===== config.mk =====
export PLATFORM = asap7
export DESIGN_NAME = iterative_rotate_unit_flat
export DESIGN_NICKNAME = d
export VERILOG_FILES = /design/src/rtl/iterative_rotate_unit_if.sv /design/src/rtl/iterative_rotate_unit.sv /design/src/flat_wrapper.sv
export SDC_FILE = /design/constraint.sdc
export NUM_CORES = 1
export LEC_CHECK = 0
export BUFFER_PORTS_ARGS = -buffer_cell BUFx2_ASAP7_75t_R
export CAP_MARGIN = 20
export CORE_ASPECT_RATIO = 1.4
export CORE_MARGIN = 3
export CORE_UTILIZATION = 45
export CORNER = BC
export CTS_CLUSTER_DIAMETER = 8
export DETAILED_ROUTE_END_ITERATION = 12
export PLACE_DENSITY = 0.68
export SLEW_MARGIN = 40
export SYNTH_ARGS = -nofsm -noshare
export SYNTH_HDL_FRONTEND = slang
export SYNTH_SLANG_ARGS = --single-unit

===== constraint.sdc =====
# times in ps, capacitances in fF
create_clock -name clk -period 270 [get_ports clk]
set_input_delay 54 -clock clk [delete_from_list [all_inputs] [get_ports clk]]
set_output_delay 54 -clock clk [all_outputs]
set_load 10 [all_outputs]

===== src/rtl/iterative_rotate_unit_if.sv =====
// Start/done bus between the execution-unit sequencer and the iterative rotate engine.
// Operand fields carry the 8088 names; dbg_state exposes the engine FSM for checkers.
interface iterative_rotate_unit_if;
  logic        start;
  logic [15:0] A;
  logic [7:0]  count;
  logic [1:0]  op;
  logic        Cin;
  logic        busy;
  logic        done;
  logic [15:0] R;
  logic        CF;
  logic        OF;
  logic        flag_upd;
  logic [1:0]  dbg_state;

  modport master (
    output start, A, count, op, Cin,
    input  busy, done, R, CF, OF, flag_upd, dbg_state
  );

  modport slave (
    input  start, A, count, op, Cin,
    output busy, done, R, CF, OF, flag_upd, dbg_state
  );
endinterface


===== src/rtl/iterative_rotate_unit.sv =====
// Multi-cycle 16-bit ROL/ROR/RCL/RCR engine: one bit position per clock, full 8-bit count.
// Handshake: start is accepted only while busy=0; done pulses once with results valid, then R/CF/OF/flag_upd hold.
module iterative_rotate_unit (
  input  logic                    clk,
  input  logic                    rst_n,
  iterative_rotate_unit_if.slave  bus
);
  typedef enum logic [1:0] {
    S_IDLE = 2'd0,
    S_RUN  = 2'd1,
    S_DONE = 2'd2
  } state_t;

  state_t      state_q, state_d;
  logic [15:0] acc_q, acc_d;
  logic        c_q, c_d;
  logic [7:0]  cnt_q, cnt_d;
  logic [1:0]  op_q, op_d;
  logic        orig15_q, orig15_d;
  logic        upd_q, upd_d;
  logic        accept;

  assign accept = (state_q == S_IDLE) && bus.start;

  always_ff @(posedge clk) begin
    if (!rst_n) state_q <= S_IDLE;
    else        state_q <= state_d;
  end

  always_comb begin
    state_d = state_q;
    case (state_q)
      S_IDLE:  if (bus.start) state_d = (bus.count != 8'd0) ? S_RUN : S_DONE;
      S_RUN:   if (cnt_q == 8'd1) state_d = S_DONE;
      S_DONE:  state_d = S_IDLE;
      default: state_d = S_IDLE;
    endcase
  end

  // Datapath: load on accept, otherwise one single-bit rotate of {c,acc} per RUN cycle.
  always_comb begin
    acc_d    = acc_q;
    c_d      = c_q;
    cnt_d    = cnt_q;
    op_d     = op_q;
    orig15_d = orig15_q;
    upd_d    = upd_q;
    if (accept) begin
      acc_d    = bus.A;
      c_d      = bus.Cin;
      cnt_d    = bus.count;
      op_d     = bus.op;
      orig15_d = bus.A[15];
      upd_d    = (bus.count != 8'd0);
    end else if (state_q == S_RUN) begin
      cnt_d = cnt_q - 8'd1;
      case (op_q)
        2'b00: begin acc_d = {acc_q[14:0], acc_q[15]}; c_d = acc_q[15]; end
        2'b01: begin acc_d = {acc_q[0], acc_q[15:1]};  c_d = acc_q[0];  end
        2'b10: begin acc_d = {acc_q[14:0], c_q};       c_d = acc_q[15]; end
        default: begin acc_d = {c_q, acc_q[15:1]};     c_d = acc_q[0];  end
      endcase
    end
  end

  always_ff @(posedge clk) begin
    if (!rst_n) begin
      acc_q    <= 16'h0000;
      c_q      <= 1'b0;
      cnt_q    <= 8'd0;
      op_q     <= 2'b00;
      orig15_q <= 1'b0;
      upd_q    <= 1'b0;
    end else begin
      acc_q    <= acc_d;
      c_q      <= c_d;
      cnt_q    <= cnt_d;
      op_q     <= op_d;
      orig15_q <= orig15_d;
      upd_q    <= upd_d;
    end
  end

  always_comb begin
    bus.busy      = (state_q != S_IDLE);
    bus.done      = (state_q == S_DONE);
    bus.R         = acc_q;
    bus.CF        = c_q;
    bus.OF        = orig15_q ^ acc_q[15];
    bus.flag_upd  = upd_q;
    bus.dbg_state = state_q;
  end
endmodule


===== src/flat_wrapper.sv =====
// flat-port wrapper written by rule: the top's interface ports become plain ports
module iterative_rotate_unit_flat 
  (clk, rst_n, bus_start, bus_A, bus_count, bus_op, bus_Cin, bus_busy, bus_done, bus_R, bus_CF, bus_OF, bus_flag_upd, bus_dbg_state);
  iterative_rotate_unit_if bus_i ();
  input  logic clk;
  input  logic rst_n;
  input wire logic [$bits(bus_i.start)-1:0] bus_start;
  input wire logic [$bits(bus_i.A)-1:0] bus_A;
  input wire logic [$bits(bus_i.count)-1:0] bus_count;
  input wire logic [$bits(bus_i.op)-1:0] bus_op;
  input wire logic [$bits(bus_i.Cin)-1:0] bus_Cin;
  output wire logic [$bits(bus_i.busy)-1:0] bus_busy;
  output wire logic [$bits(bus_i.done)-1:0] bus_done;
  output wire logic [$bits(bus_i.R)-1:0] bus_R;
  output wire logic [$bits(bus_i.CF)-1:0] bus_CF;
  output wire logic [$bits(bus_i.OF)-1:0] bus_OF;
  output wire logic [$bits(bus_i.flag_upd)-1:0] bus_flag_upd;
  output wire logic [$bits(bus_i.dbg_state)-1:0] bus_dbg_state;
  assign bus_i.start = bus_start;
  assign bus_i.A = bus_A;
  assign bus_i.count = bus_count;
  assign bus_i.op = bus_op;
  assign bus_i.Cin = bus_Cin;
  assign bus_busy = bus_i.busy;
  assign bus_done = bus_i.done;
  assign bus_R = bus_i.R;
  assign bus_CF = bus_i.CF;
  assign bus_OF = bus_i.OF;
  assign bus_flag_upd = bus_i.flag_upd;
  assign bus_dbg_state = bus_i.dbg_state;
  iterative_rotate_unit u_core (.clk(clk), .rst_n(rst_n), .bus(bus_i));
endmodule

Yosys cells after proc, flatten, opt, wreduce, memory -nomap -nowiden

Index checks and enable logic that the tools add are counted.

Register bits after elaboration: 31
Latch bits: 0
Bits in writable memories: 0
ROM bits: 0
Output and inout port bits: 23
Word-level logic and storage cells: 36
Memories: 0

Add/sub/neg operators: 1
Multipliers: 0
Div/mod/pow operators: 0
Order comparisons: 0
Equality and inequality tests: 7
Shift-type cells: 0
Muxes and demuxes: 12
Bitwise logic cells: 1
Reductions and logical operators: 8

Operator list:

| cell                                                  | count |
|---|---|
| case mux 16 bit (3 select lines)                      | 1 |
| 2-to-1 mux 16 bit                                     | 2 |
| 2-to-1 mux 8 bit                                      | 2 |
| == test 8 x 1 -> 1 bit, second input constant         | 1 |
| nonzero test 8 bit                                    | 1 |
| subtractor 8 x 1 -> 8 bit, second input constant      | 1 |
| 2-to-1 mux 2 bit                                      | 3 |
| == test 2 x 1 -> 1 bit, second input constant         | 2 |
| == test 2 bit, second input constant                  | 2 |
| logical NOT 2 bit                                     | 2 |
| case mux 2 bit (2 select lines)                       | 1 |
| nonzero test 2 bit                                    | 2 |
| 2-to-1 mux 1 bit                                      | 3 |
| inequality test 2 x 1 -> 1 bit, second input constant | 1 |
| inequality test 2 bit, second input constant          | 1 |
| AND reduction 2 bit                                   | 1 |
| OR reduction 2 bit                                    | 1 |
| logical AND 1 bit                                     | 1 |
| XOR 1 bit                                             | 1 |

Depth between registers and ports, before layout

Gate-level depths: netlist (run 1).

Word-level depth: 5
Depth in mapped cells: 6
Depth with buffers taken out: 4

Least setup slack after synthesis (run 1)

Ideal clock, no wire load.

Path kind: reg-to-reg
Start: reg u_core.state_q[1], in the netlist u_core.bus.dbg_state[1]
End: reg u_core.acc_q[1], in the netlist u_core.bus.R[1]
Arrival time: 157.1 ps
Path slack: 97.7 ps
Cell stages (with the launch flop): 7
Path buffers: 2
Clock period less this slack: 172.3 ps
Cell sequence: DFFHQNx1 -> BUFx6f -> INVx4 -> AO21x2 -> BUFx3 -> NAND2x1 -> OA211x2

Word-level cells in the longest chain between the ends: 3
Elaborated cells between the ends (all ways): 5

Ends and longest elaborated chain:

| what                                                           | RTL line                    | text |
|---|---|---|
| from (decl)                                                    | iterative_rotate_unit.sv:14 | `state_t state_q, state_d;` |
| from (signal assigned)                                         | iterative_rotate_unit.sv:27 | `else state_q <= state_d;` |
| logical NOT 2 bit                                              | iterative_rotate_unit.sv:23 | `assign accept = (state_q == S_IDLE) && bus.start;` |
| logical AND 1 bit                                              | iterative_rotate_unit.sv:23 |  |
| 2-to-1 mux 16 bit / nonzero test 2 bit (equally long branches) | --                          |  |
| to (signal assigned)                                           | iterative_rotate_unit.sv:68 | `acc_q <= 16'h0000;` |
| to (signal assigned)                                           | iterative_rotate_unit.sv:75 | `acc_q <= acc_d;` |
| to (decl)                                                      | iterative_rotate_unit.sv:15 | `logic [15:0] acc_q, acc_d;` |

Several ways; a longest one is shown, not always the timed one.
A chain may end at the register's enable or synchronous reset.

Final worst setup path (run 1)

Start: reg u_core.state_q[1], in the netlist u_core.bus.dbg_state[1]
End: out bus_done

Word-level cells in the longest chain between the ends: 1

Ends and longest elaborated chain:

| what          | RTL line                    | text |
|---|---|---|
| == test 2 bit | iterative_rotate_unit.sv:86 | `bus.done = (state_q == S_DONE);` |
| to (decl)     | flat_wrapper.sv:13          | `output wire logic [$bits(bus_i.done)-1:0] bus_done;` |

No other way between the ends.

==> results.cfg, run 1 <==
[routing]
drt_wl_total_um = 682
drcViolationCount = 0
first_pass_iters = 2
vias_per_cell = 6.52
vias = 2196
drt_iter0_drc = 67
wl_per_cell_um = 2.02
postRouteAntennaNets = 0

[power]
peakVddDrop_mv = 3.48
p_leak_uw = 0.0195
swShare = 0.388
pwr-share-clk = 0.193
power_density_nw_per_um2 = 19200
switching_power_uw = 244
internal_power_uw = 384
p_comb_frac = 0.427
p_seq_frac = 0.380
power_uw = 627

[die]
die_area_sq_um = 193
die_y_um = 15.3
dieWidth_um = 12.6
start_util = 0.471
ios = 53
row_count = 33
core_area_sq_um = 58.7

[clock_tree]
cts_setup_buffers = 0
worstSkewPairLatency_ps = 37
cts_tree = built
cts_hold_buf = 0
cts_sinks = 31
cts_resized = 0
cts_made_buffers = 5
cts.reportedPaths.clkPinSlew_ps = 22
htreeDepth = 2
clockBufferDepth = 2
root_buffer = BUFx2

[critical_path]
r2r-end = u_core.bus.R[3]$_SDFFE_PN0P_
reg2reg_depth = 4
slowest_delay_ps = 77
crit_chain = INVx4 > AND2x2 > BUFx2
r2r-start = u_core.bus.dbg_state[0]$_SDFFE_PN0P_
cp_slowest_cell = DFFHQNx1
reg2reg_slack_ps = 66
crit_fanout = 12
arrival_ps = 177
cp-start-kind = flop
crit_type = reg -> out
end_kind = primary output
timing.critical_path.from = u_core.bus.dbg_state[1]$_SDFFE_PN0P_
required_ps = 216

[sta]
slew_violations = 0
clock_skew_ps = 2.69
clock.fmax_ghz = 4.34
setup_viol = 0
worst_slack_ps = 39.4
finalHoldViolCount = 0
fin_crit_sh = 0.854
worst_slew_pin_slew_ps = 100
min_period_ps = 231
relSlewSlack = 0.686
final.setup.tns_ps = 0
rsz0062_at_grt = no

[finish]
layout_commonest_cell = BUFx2
layout_common_cells = BUFx2, NAND2x1, OA211x2
area_growth_pct = 18.2
nets = 300
final_area_sq_um = 32.7
diodes = 0
num-fill-cells = 344
drive_gt1_frac = 0.476

[place]
gp_congestion = 0.515
dpl_cell_area_sq_um = 31.9
pre_cts_ws_ps = 64.9
hpwl_um = 515
port_buffers = 52

[logic_synthesis]
synth_warnings = 1
netlist_area_sq_um = 27.6
avgSynthCellArea_sq_um = 0.123
ys_ff_latch = 31
synthCells = 224
synth-seq-area-share = 0.327
syn-num-nets = 254
yosys.cell_types.count = 35

[job]
maxCapViolCount = 0

[worst_hold_path]
min_path_type = in -> reg
worstHoldStart = bus_count[5]
holdPathEnd = u_core.cnt_q[5]$_SDFFE_PN0P_
hold_depth = 2

[global_route]
grt_max_degree = 33
grt_pass1_vias = 1935
grt_overflow = 0
track_usage = 0.0412
grt_pass1_wl_um = 1010

[status]
status = finished clean
==> area by class of cell <==
type / instances / area, sq um / share of cell area
clock buffer: 8 / 0.744 / 0.0228
multi-input combinational: 149 / 15.6 / 0.476
inverter: 28 / 1.34 / 0.0411
timing repair buffer: 55 / 4.05 / 0.124
sequential: 31 / 9.04 / 0.277
tap: 66 / 1.92 / 0.0589
==> per-layer routing <==
metal / up-vias / track usage / routed length, um
M1: 879 / - / -
M2: 1139 / 0.0809 / 243
M3: 140 / 0.0744 / 299
M4: 38 / 0.0252 / 85
M5: 0 / 0.0225 / 53
M6: 0 / 0 / 0
M7: - / 0 / 0
==> critical path, delay by kind of cell, from the launching register on <==
family	cells	cell delay, ps
DFF	1	77
and+or+nand+nor	1	19
buffers and inverters	2	40
==> synthesized netlist by cell type <==
library cell / count / area share
AOI211x1: 1 / 0.0063
NAND2x1: 39 / 0.12
BUFx2: 8 / 0.021
OA211x2: 38 / 0.16
AO32x1: 3 / 0.013
INVx1: 26 / 0.041
OR3x4: 1 / 0.0047
OR4x1: 2 / 0.0074
AO21x1: 19 / 0.060
BUFx3: 3 / 0.0095
DFFHQNx1: 31 / 0.33
AND5x2: 1 / 0.011
OR3x1: 3 / 0.0095
AOI21x1: 4 / 0.017
AND4x1: 2 / 0.0074
OR3x2: 1 / 0.0037
AO221x1: 1 / 0.0053
OR5x1: 1 / 0.0042
NOR2x1: 1 / 0.0032
AO33x2: 1 / 0.0053
AND2x2: 7 / 0.022
XOR2x2: 1 / 0.0058
AO21x2: 2 / 0.0074
NAND3x2: 1 / 0.011
OAI21x1: 2 / 0.0084
OR2x2: 1 / 0.0032
INVx6: 1 / 0.0042
AO22x1: 1 / 0.0047
NAND3x1: 1 / 0.0058
INVx4: 1 / 0.0032
AND4x2: 2 / 0.0084
BUFx12f: 1 / 0.0095
BUFx6f: 4 / 0.021
OA21x2: 8 / 0.030
AND3x1: 5 / 0.016
==> cells by family after synthesis <==
group / synth area share
buffers and inverters: 0.110
xor gates and xnor gates: 0.00580
DFF: 0.327
AOI/OAI and AO/OA: 0.317
and+or+nand+nor: 0.240
==> power groups by stage <==
stage	combinational [uW]	clock (uW)	sequential [uW]
2_1_floorplan	239	0	238
3_3_place_gp	269	0	245
3_5_place_dp	269	0	245
4_1_cts	270	123	238
5_1_grt	280	127	240
6_report	268	121	238
==> metrics by stage <==
step	util	hold slack (ps)	cells
2_1_floorplan	-	49.2	224
3_3_place_gp	0.544	50.7	329
3_5_place_dp	0.544	50.9	329
4_1_cts	0.556	32.4	337
5_1_grt	0.556	31.6	337
6_report	0.556	33.5	337
==> registers in the layout, summed over array words and instances, names as in the netlist <==
register / count
u_core.bus.R: 16
u_core.op_q: 2
u_core.cnt_q: 8
u_core.bus.CF: 1
u_core.bus.flag_upd: 1
u_core.orig15_q: 1
u_core.bus.dbg_state: 2
==> worst max path at each step <==
stage | end | depth (start not counted)
floorplan | u_core.bus.R[1]$_SDFFE_PN0P_ | 6
global placement | u_core.bus.R[0]$_SDFFE_PN0P_ | 4
detailed placement | u_core.bus.R[1]$_SDFFE_PN0P_ | 4
CTS | bus_done | 3
global route | bus_done | 3
finish | bus_done | 3
No activity file was read; power rests on OpenSTA's default activity.
==> run 2, diff against run 1 <==
- CORE_UTILIZATION: 45 -> 50
- PLACE_DENSITY: 0.68 -> 0.74
==> results.cfg, run 2 (synthesis gave the netlist of run 1 again) <==
[critical_path]
crit_type = reg -> out
required_ps = 216
crit_fanout = 12
cp-start-kind = flop
arrival_ps = 175
end_kind = primary output

[sta]
final.setup.tns_ps = 0
clock.fmax_ghz = 4.36
setup_viol = 0
rsz0062_at_grt = no
min_period_ps = 229
worst_slew_pin_slew_ps = 89.3
fin_crit_sh = 0.850
worst_slack_ps = 40.5
slew_violations = 0
finalHoldViolCount = 0
clock_skew_ps = 2.61
relSlewSlack = 0.721

[die]
core_area_sq_um = 52.0
die_area_sq_um = 182
ios = 53
die_y_um = 14.8
row_count = 31
start_util = 0.532
dieWidth_um = 12.3

[clock_tree]
worstSkewPairLatency_ps = 37
htreeDepth = 2
clockBufferDepth = 2
cts_made_buffers = 5
root_buffer = BUFx2
cts_setup_buffers = 0
cts_resized = 0
cts.reportedPaths.clkPinSlew_ps = 22
cts_hold_buf = 0
cts_tree = built
cts_sinks = 31

[routing]
vias = 2174
wl_per_cell_um = 1.98
postRouteAntennaNets = 0
drcViolationCount = 0
drt_wl_total_um = 662
first_pass_iters = 2
vias_per_cell = 6.51
drt_iter0_drc = 65

[finish]
layout_common_cells = BUFx2, NAND2x1, OA211x2
num-fill-cells = 337
drive_gt1_frac = 0.478
largest_register_ffs = 16
layout_commonest_cell = BUFx2
area_growth_pct = 18.0
nets = 301
diodes = 0

[power]
peakVddDrop_mv = 3.48
power_density_nw_per_um2 = 18900
p_leak_uw = 0.0196

[place]
hpwl_um = 509
gp_congestion = 0.519
port_buffers = 52
pre_cts_ws_ps = 57.5

[global_route]
grt_pass1_vias = 2049
grt_max_degree = 33
grt_overflow = 0
track_usage = 0.0434
grt_pass1_wl_um = 1010

[job]
maxCapViolCount = 0

[worst_hold_path]
min_path_type = in -> reg

[status]
status = finished clean
-- run 2: worst paths after layout --
check | from | endpoint | slack (ps) | cells past startpoint
hold reg to reg | u_core.orig15_q$_SDFFE_PN0P_ | u_core.orig15_q$_SDFFE_PN0P_ | 51 | 2
setup reg to reg | u_core.bus.dbg_state[1]$_SDFFE_PN0P_ | u_core.bus.R[0]$_SDFFE_PN0P_ | 58 | 4
hold / removal | bus_count[5] | u_core.cnt_q[5]$_SDFFE_PN0P_ | 34 | 2
setup / recovery | u_core.bus.dbg_state[1]$_SDFFE_PN0P_ | bus_done | 41 | 3
-- run 2: worst max-delay path, stage by stage (launching register included) --
cell	delay [ps]
DFFHQNx1	77
INVx4	15
AND2x2	19
BUFx2	25
-- run 2: routing by layer --
layer | routed length, um | global-route usage | part of all wire
M2 | 227 | 0.0835 | 0.34
M3 | 284 | 0.0772 | 0.43
M4 | 91 | 0.0288 | 0.14
M5 | 58 | 0.0250 | 0.088
M6 | 0 | 0 | 0
M7 | 0 | 0 | 0
-- run 2: cell type report --
cell class / count / area [sq um] / area share
Sequential cell: 31 / 9.04 / 0.277
Clock buffer: 8 / 0.671 / 0.0206
Inverter: 28 / 1.34 / 0.0411
Timing Repair Buffer: 56 / 4.20 / 0.129
Tap cell: 62 / 1.81 / 0.0554
Multi-Input combinational cell: 149 / 15.6 / 0.477
-- run 2: metrics by stage --
| step | power (uW) | utilization | cell area (sq um) | instances | hold slack, ps |
|---|---|---|---|---|---|
| global route | 635 | 0.627 | 32.6 | 334 | 31.4 |
| global placement | 515 | 0.615 | 31.9 | 326 | 50.9 |
| CTS | 619 | 0.627 | 32.6 | 334 | 32.9 |
| floorplan | 477 | - | 27.6 | 224 | 49.2 |
| finish | 616 | 0.627 | 32.6 | 334 | 33.6 |
| detailed placement | 515 | 0.615 | 31.9 | 326 | 50.6 |
-- run 2: power by group --
group	internal, uW	total, uW	switching [uW]
clock network	47.3	109	61.6
registers	207	239	32.1
logic	118	268	150
==> run 3, diff against run 2 <==
- clock period: 270 -> 230 ps (I/O delays scaled with it)
==> results.cfg, run 3 (synthesis gave the netlist of run 1 again) <==
[clock_tree]
htreeDepth = 2
cts_setup_buffers = 0
root_buffer = BUFx2
cts_tree = built
cts_hold_buf = 0
cts_made_buffers = 5
worstSkewPairLatency_ps = 36
clockBufferDepth = 2
cts.reportedPaths.clkPinSlew_ps = 21
cts_resized = 0
cts_sinks = 31

[routing]
first_pass_iters = 3
postRouteAntennaNets = 0
vias = 2217
drt_iter0_drc = 64
drt_wl_total_um = 676
vias_per_cell = 6.62
wl_per_cell_um = 2.02
drcViolationCount = 0

[finish]
area_growth_pct = 17.9
stdcell_count = 335
layout_commonest_cell = BUFx2
drive_gt1_frac = 0.480
largest_register_ffs = 16
diodes = 0
nets = 304
num-fill-cells = 321
regArea_sq_um = 9.04
layout_common_cells = BUFx2, NAND2x1, OA211x2
multi_input_area_sq_um = 15.6

[die]
die_y_um = 14.8
die_area_sq_um = 182
dieWidth_um = 12.3
start_util = 0.532
ios = 53
core_area_sq_um = 52.0
row_count = 31

[global_route]
grt_pass1_vias = 2106
grt_max_degree = 33
track_usage = 0.0465
grt_overflow = 0
grt_pass1_wl_um = 1080

[sta]
finalHoldViolCount = 0
clock.fmax_ghz = 4.76
final.setup.tns_ps = 0
rsz0062_at_grt = no
relSlewSlack = 0.693
setup_viol = 0
slew_violations = 0
fin_crit_sh = 0.914
clock_skew_ps = 2.87
worst_slew_pin_slew_ps = 98.1
min_period_ps = 210

[worst_hold_path]
min_path_type = in -> reg
hold_depth = 2

[power]
p_leak_uw = 0.0196
power_density_nw_per_um2 = 21400
peakVddDrop_mv = 3.29

[critical_path]
crit_chain = BUFx3 > NAND2x1 > BUFx2
cp_slowest_cell = DFFHQNx1
slowest_delay_ps = 58
critPathTopFamily = flip-flops
end_kind = primary output
arrival_ps = 164
required_ps = 184
reg2reg_depth = 4
path_buf_inv = 2
crit_cells = 3
crit_type = reg -> out
crit_fanout = 9
cp-start-kind = flop

[place]
gp_congestion = 0.517
port_buffers = 52
dp.cells = 329
hpwl_um = 530

[status]
status = finished clean

[job]
maxCapViolCount = 0
==> run 3: cell types whose count changed in the layout (fill, tap and decap cells not counted) <==
cell / previous run / this run
BUFx3: 3 / 7
BUFx4f: 2 / 0
BUFx6f: 1 / 0
==> run 3: cell type report <==
class                      instances  share of cell area
timing repair buffer              59               0.135
inverter                          28              0.0412
sequential                        31               0.277
tap                               62              0.0555
multi-input combinational        149               0.477
clock buffer                       6              0.0134
==> run 3: power breakdown <==
part	total, uW	internal [uW]	switching, uW	leakage, uW
combinational	322	139	183	0.0143
clock	99.4	34.9	64.5	0.000261
sequential	276	243	32.1	0.00499
==> run 3: final timing paths <==
| kind | start | slack (ps) | to |
|---|---|---|---|
| worst min register to register | u_core.orig15_q$_SDFFE_PN0P_ | 51 | u_core.orig15_q$_SDFFE_PN0P_ |
| worst min-delay path | bus_count[5] | 26 | u_core.cnt_q[5]$_SDFFE_PN0P_ |
| worst max register to register | u_core.bus.dbg_state[0]$_SDFFE_PN0P_ | 38 | u_core.bus.R[0]$_SDFFE_PN0P_ |
| worst max-delay path | u_core.bus.dbg_state[1]$_SDFFE_PN0P_ | 20 | bus_busy |
==> run 3: through the flow <==
stage	hold WS (ps)	setup WS (ps)	power, uW	utilization	area (sq um)
detailed placement	50.9	41.4	606	0.619	32.1
global placement	50.4	43.6	605	0.619	32.1
floorplan	47.5	57.7	560	-	27.6
CTS	25.8	18.6	701	0.627	32.6
global route	24.2	12.6	722	0.627	32.6
finish	26.4	19.7	697	0.627	32.6
==> run 3: per-layer routing <==
metal	routed length, um	vias up	track usage	share of wire
M1	-	885	-	-
M2	225	1166	0.0874	0.33
M3	308	135	0.0883	0.46
M4	93	31	0.0308	0.14
M5	48	0	0.0216	0.071
M6	0	0	0	0
M7	0	-	0	0
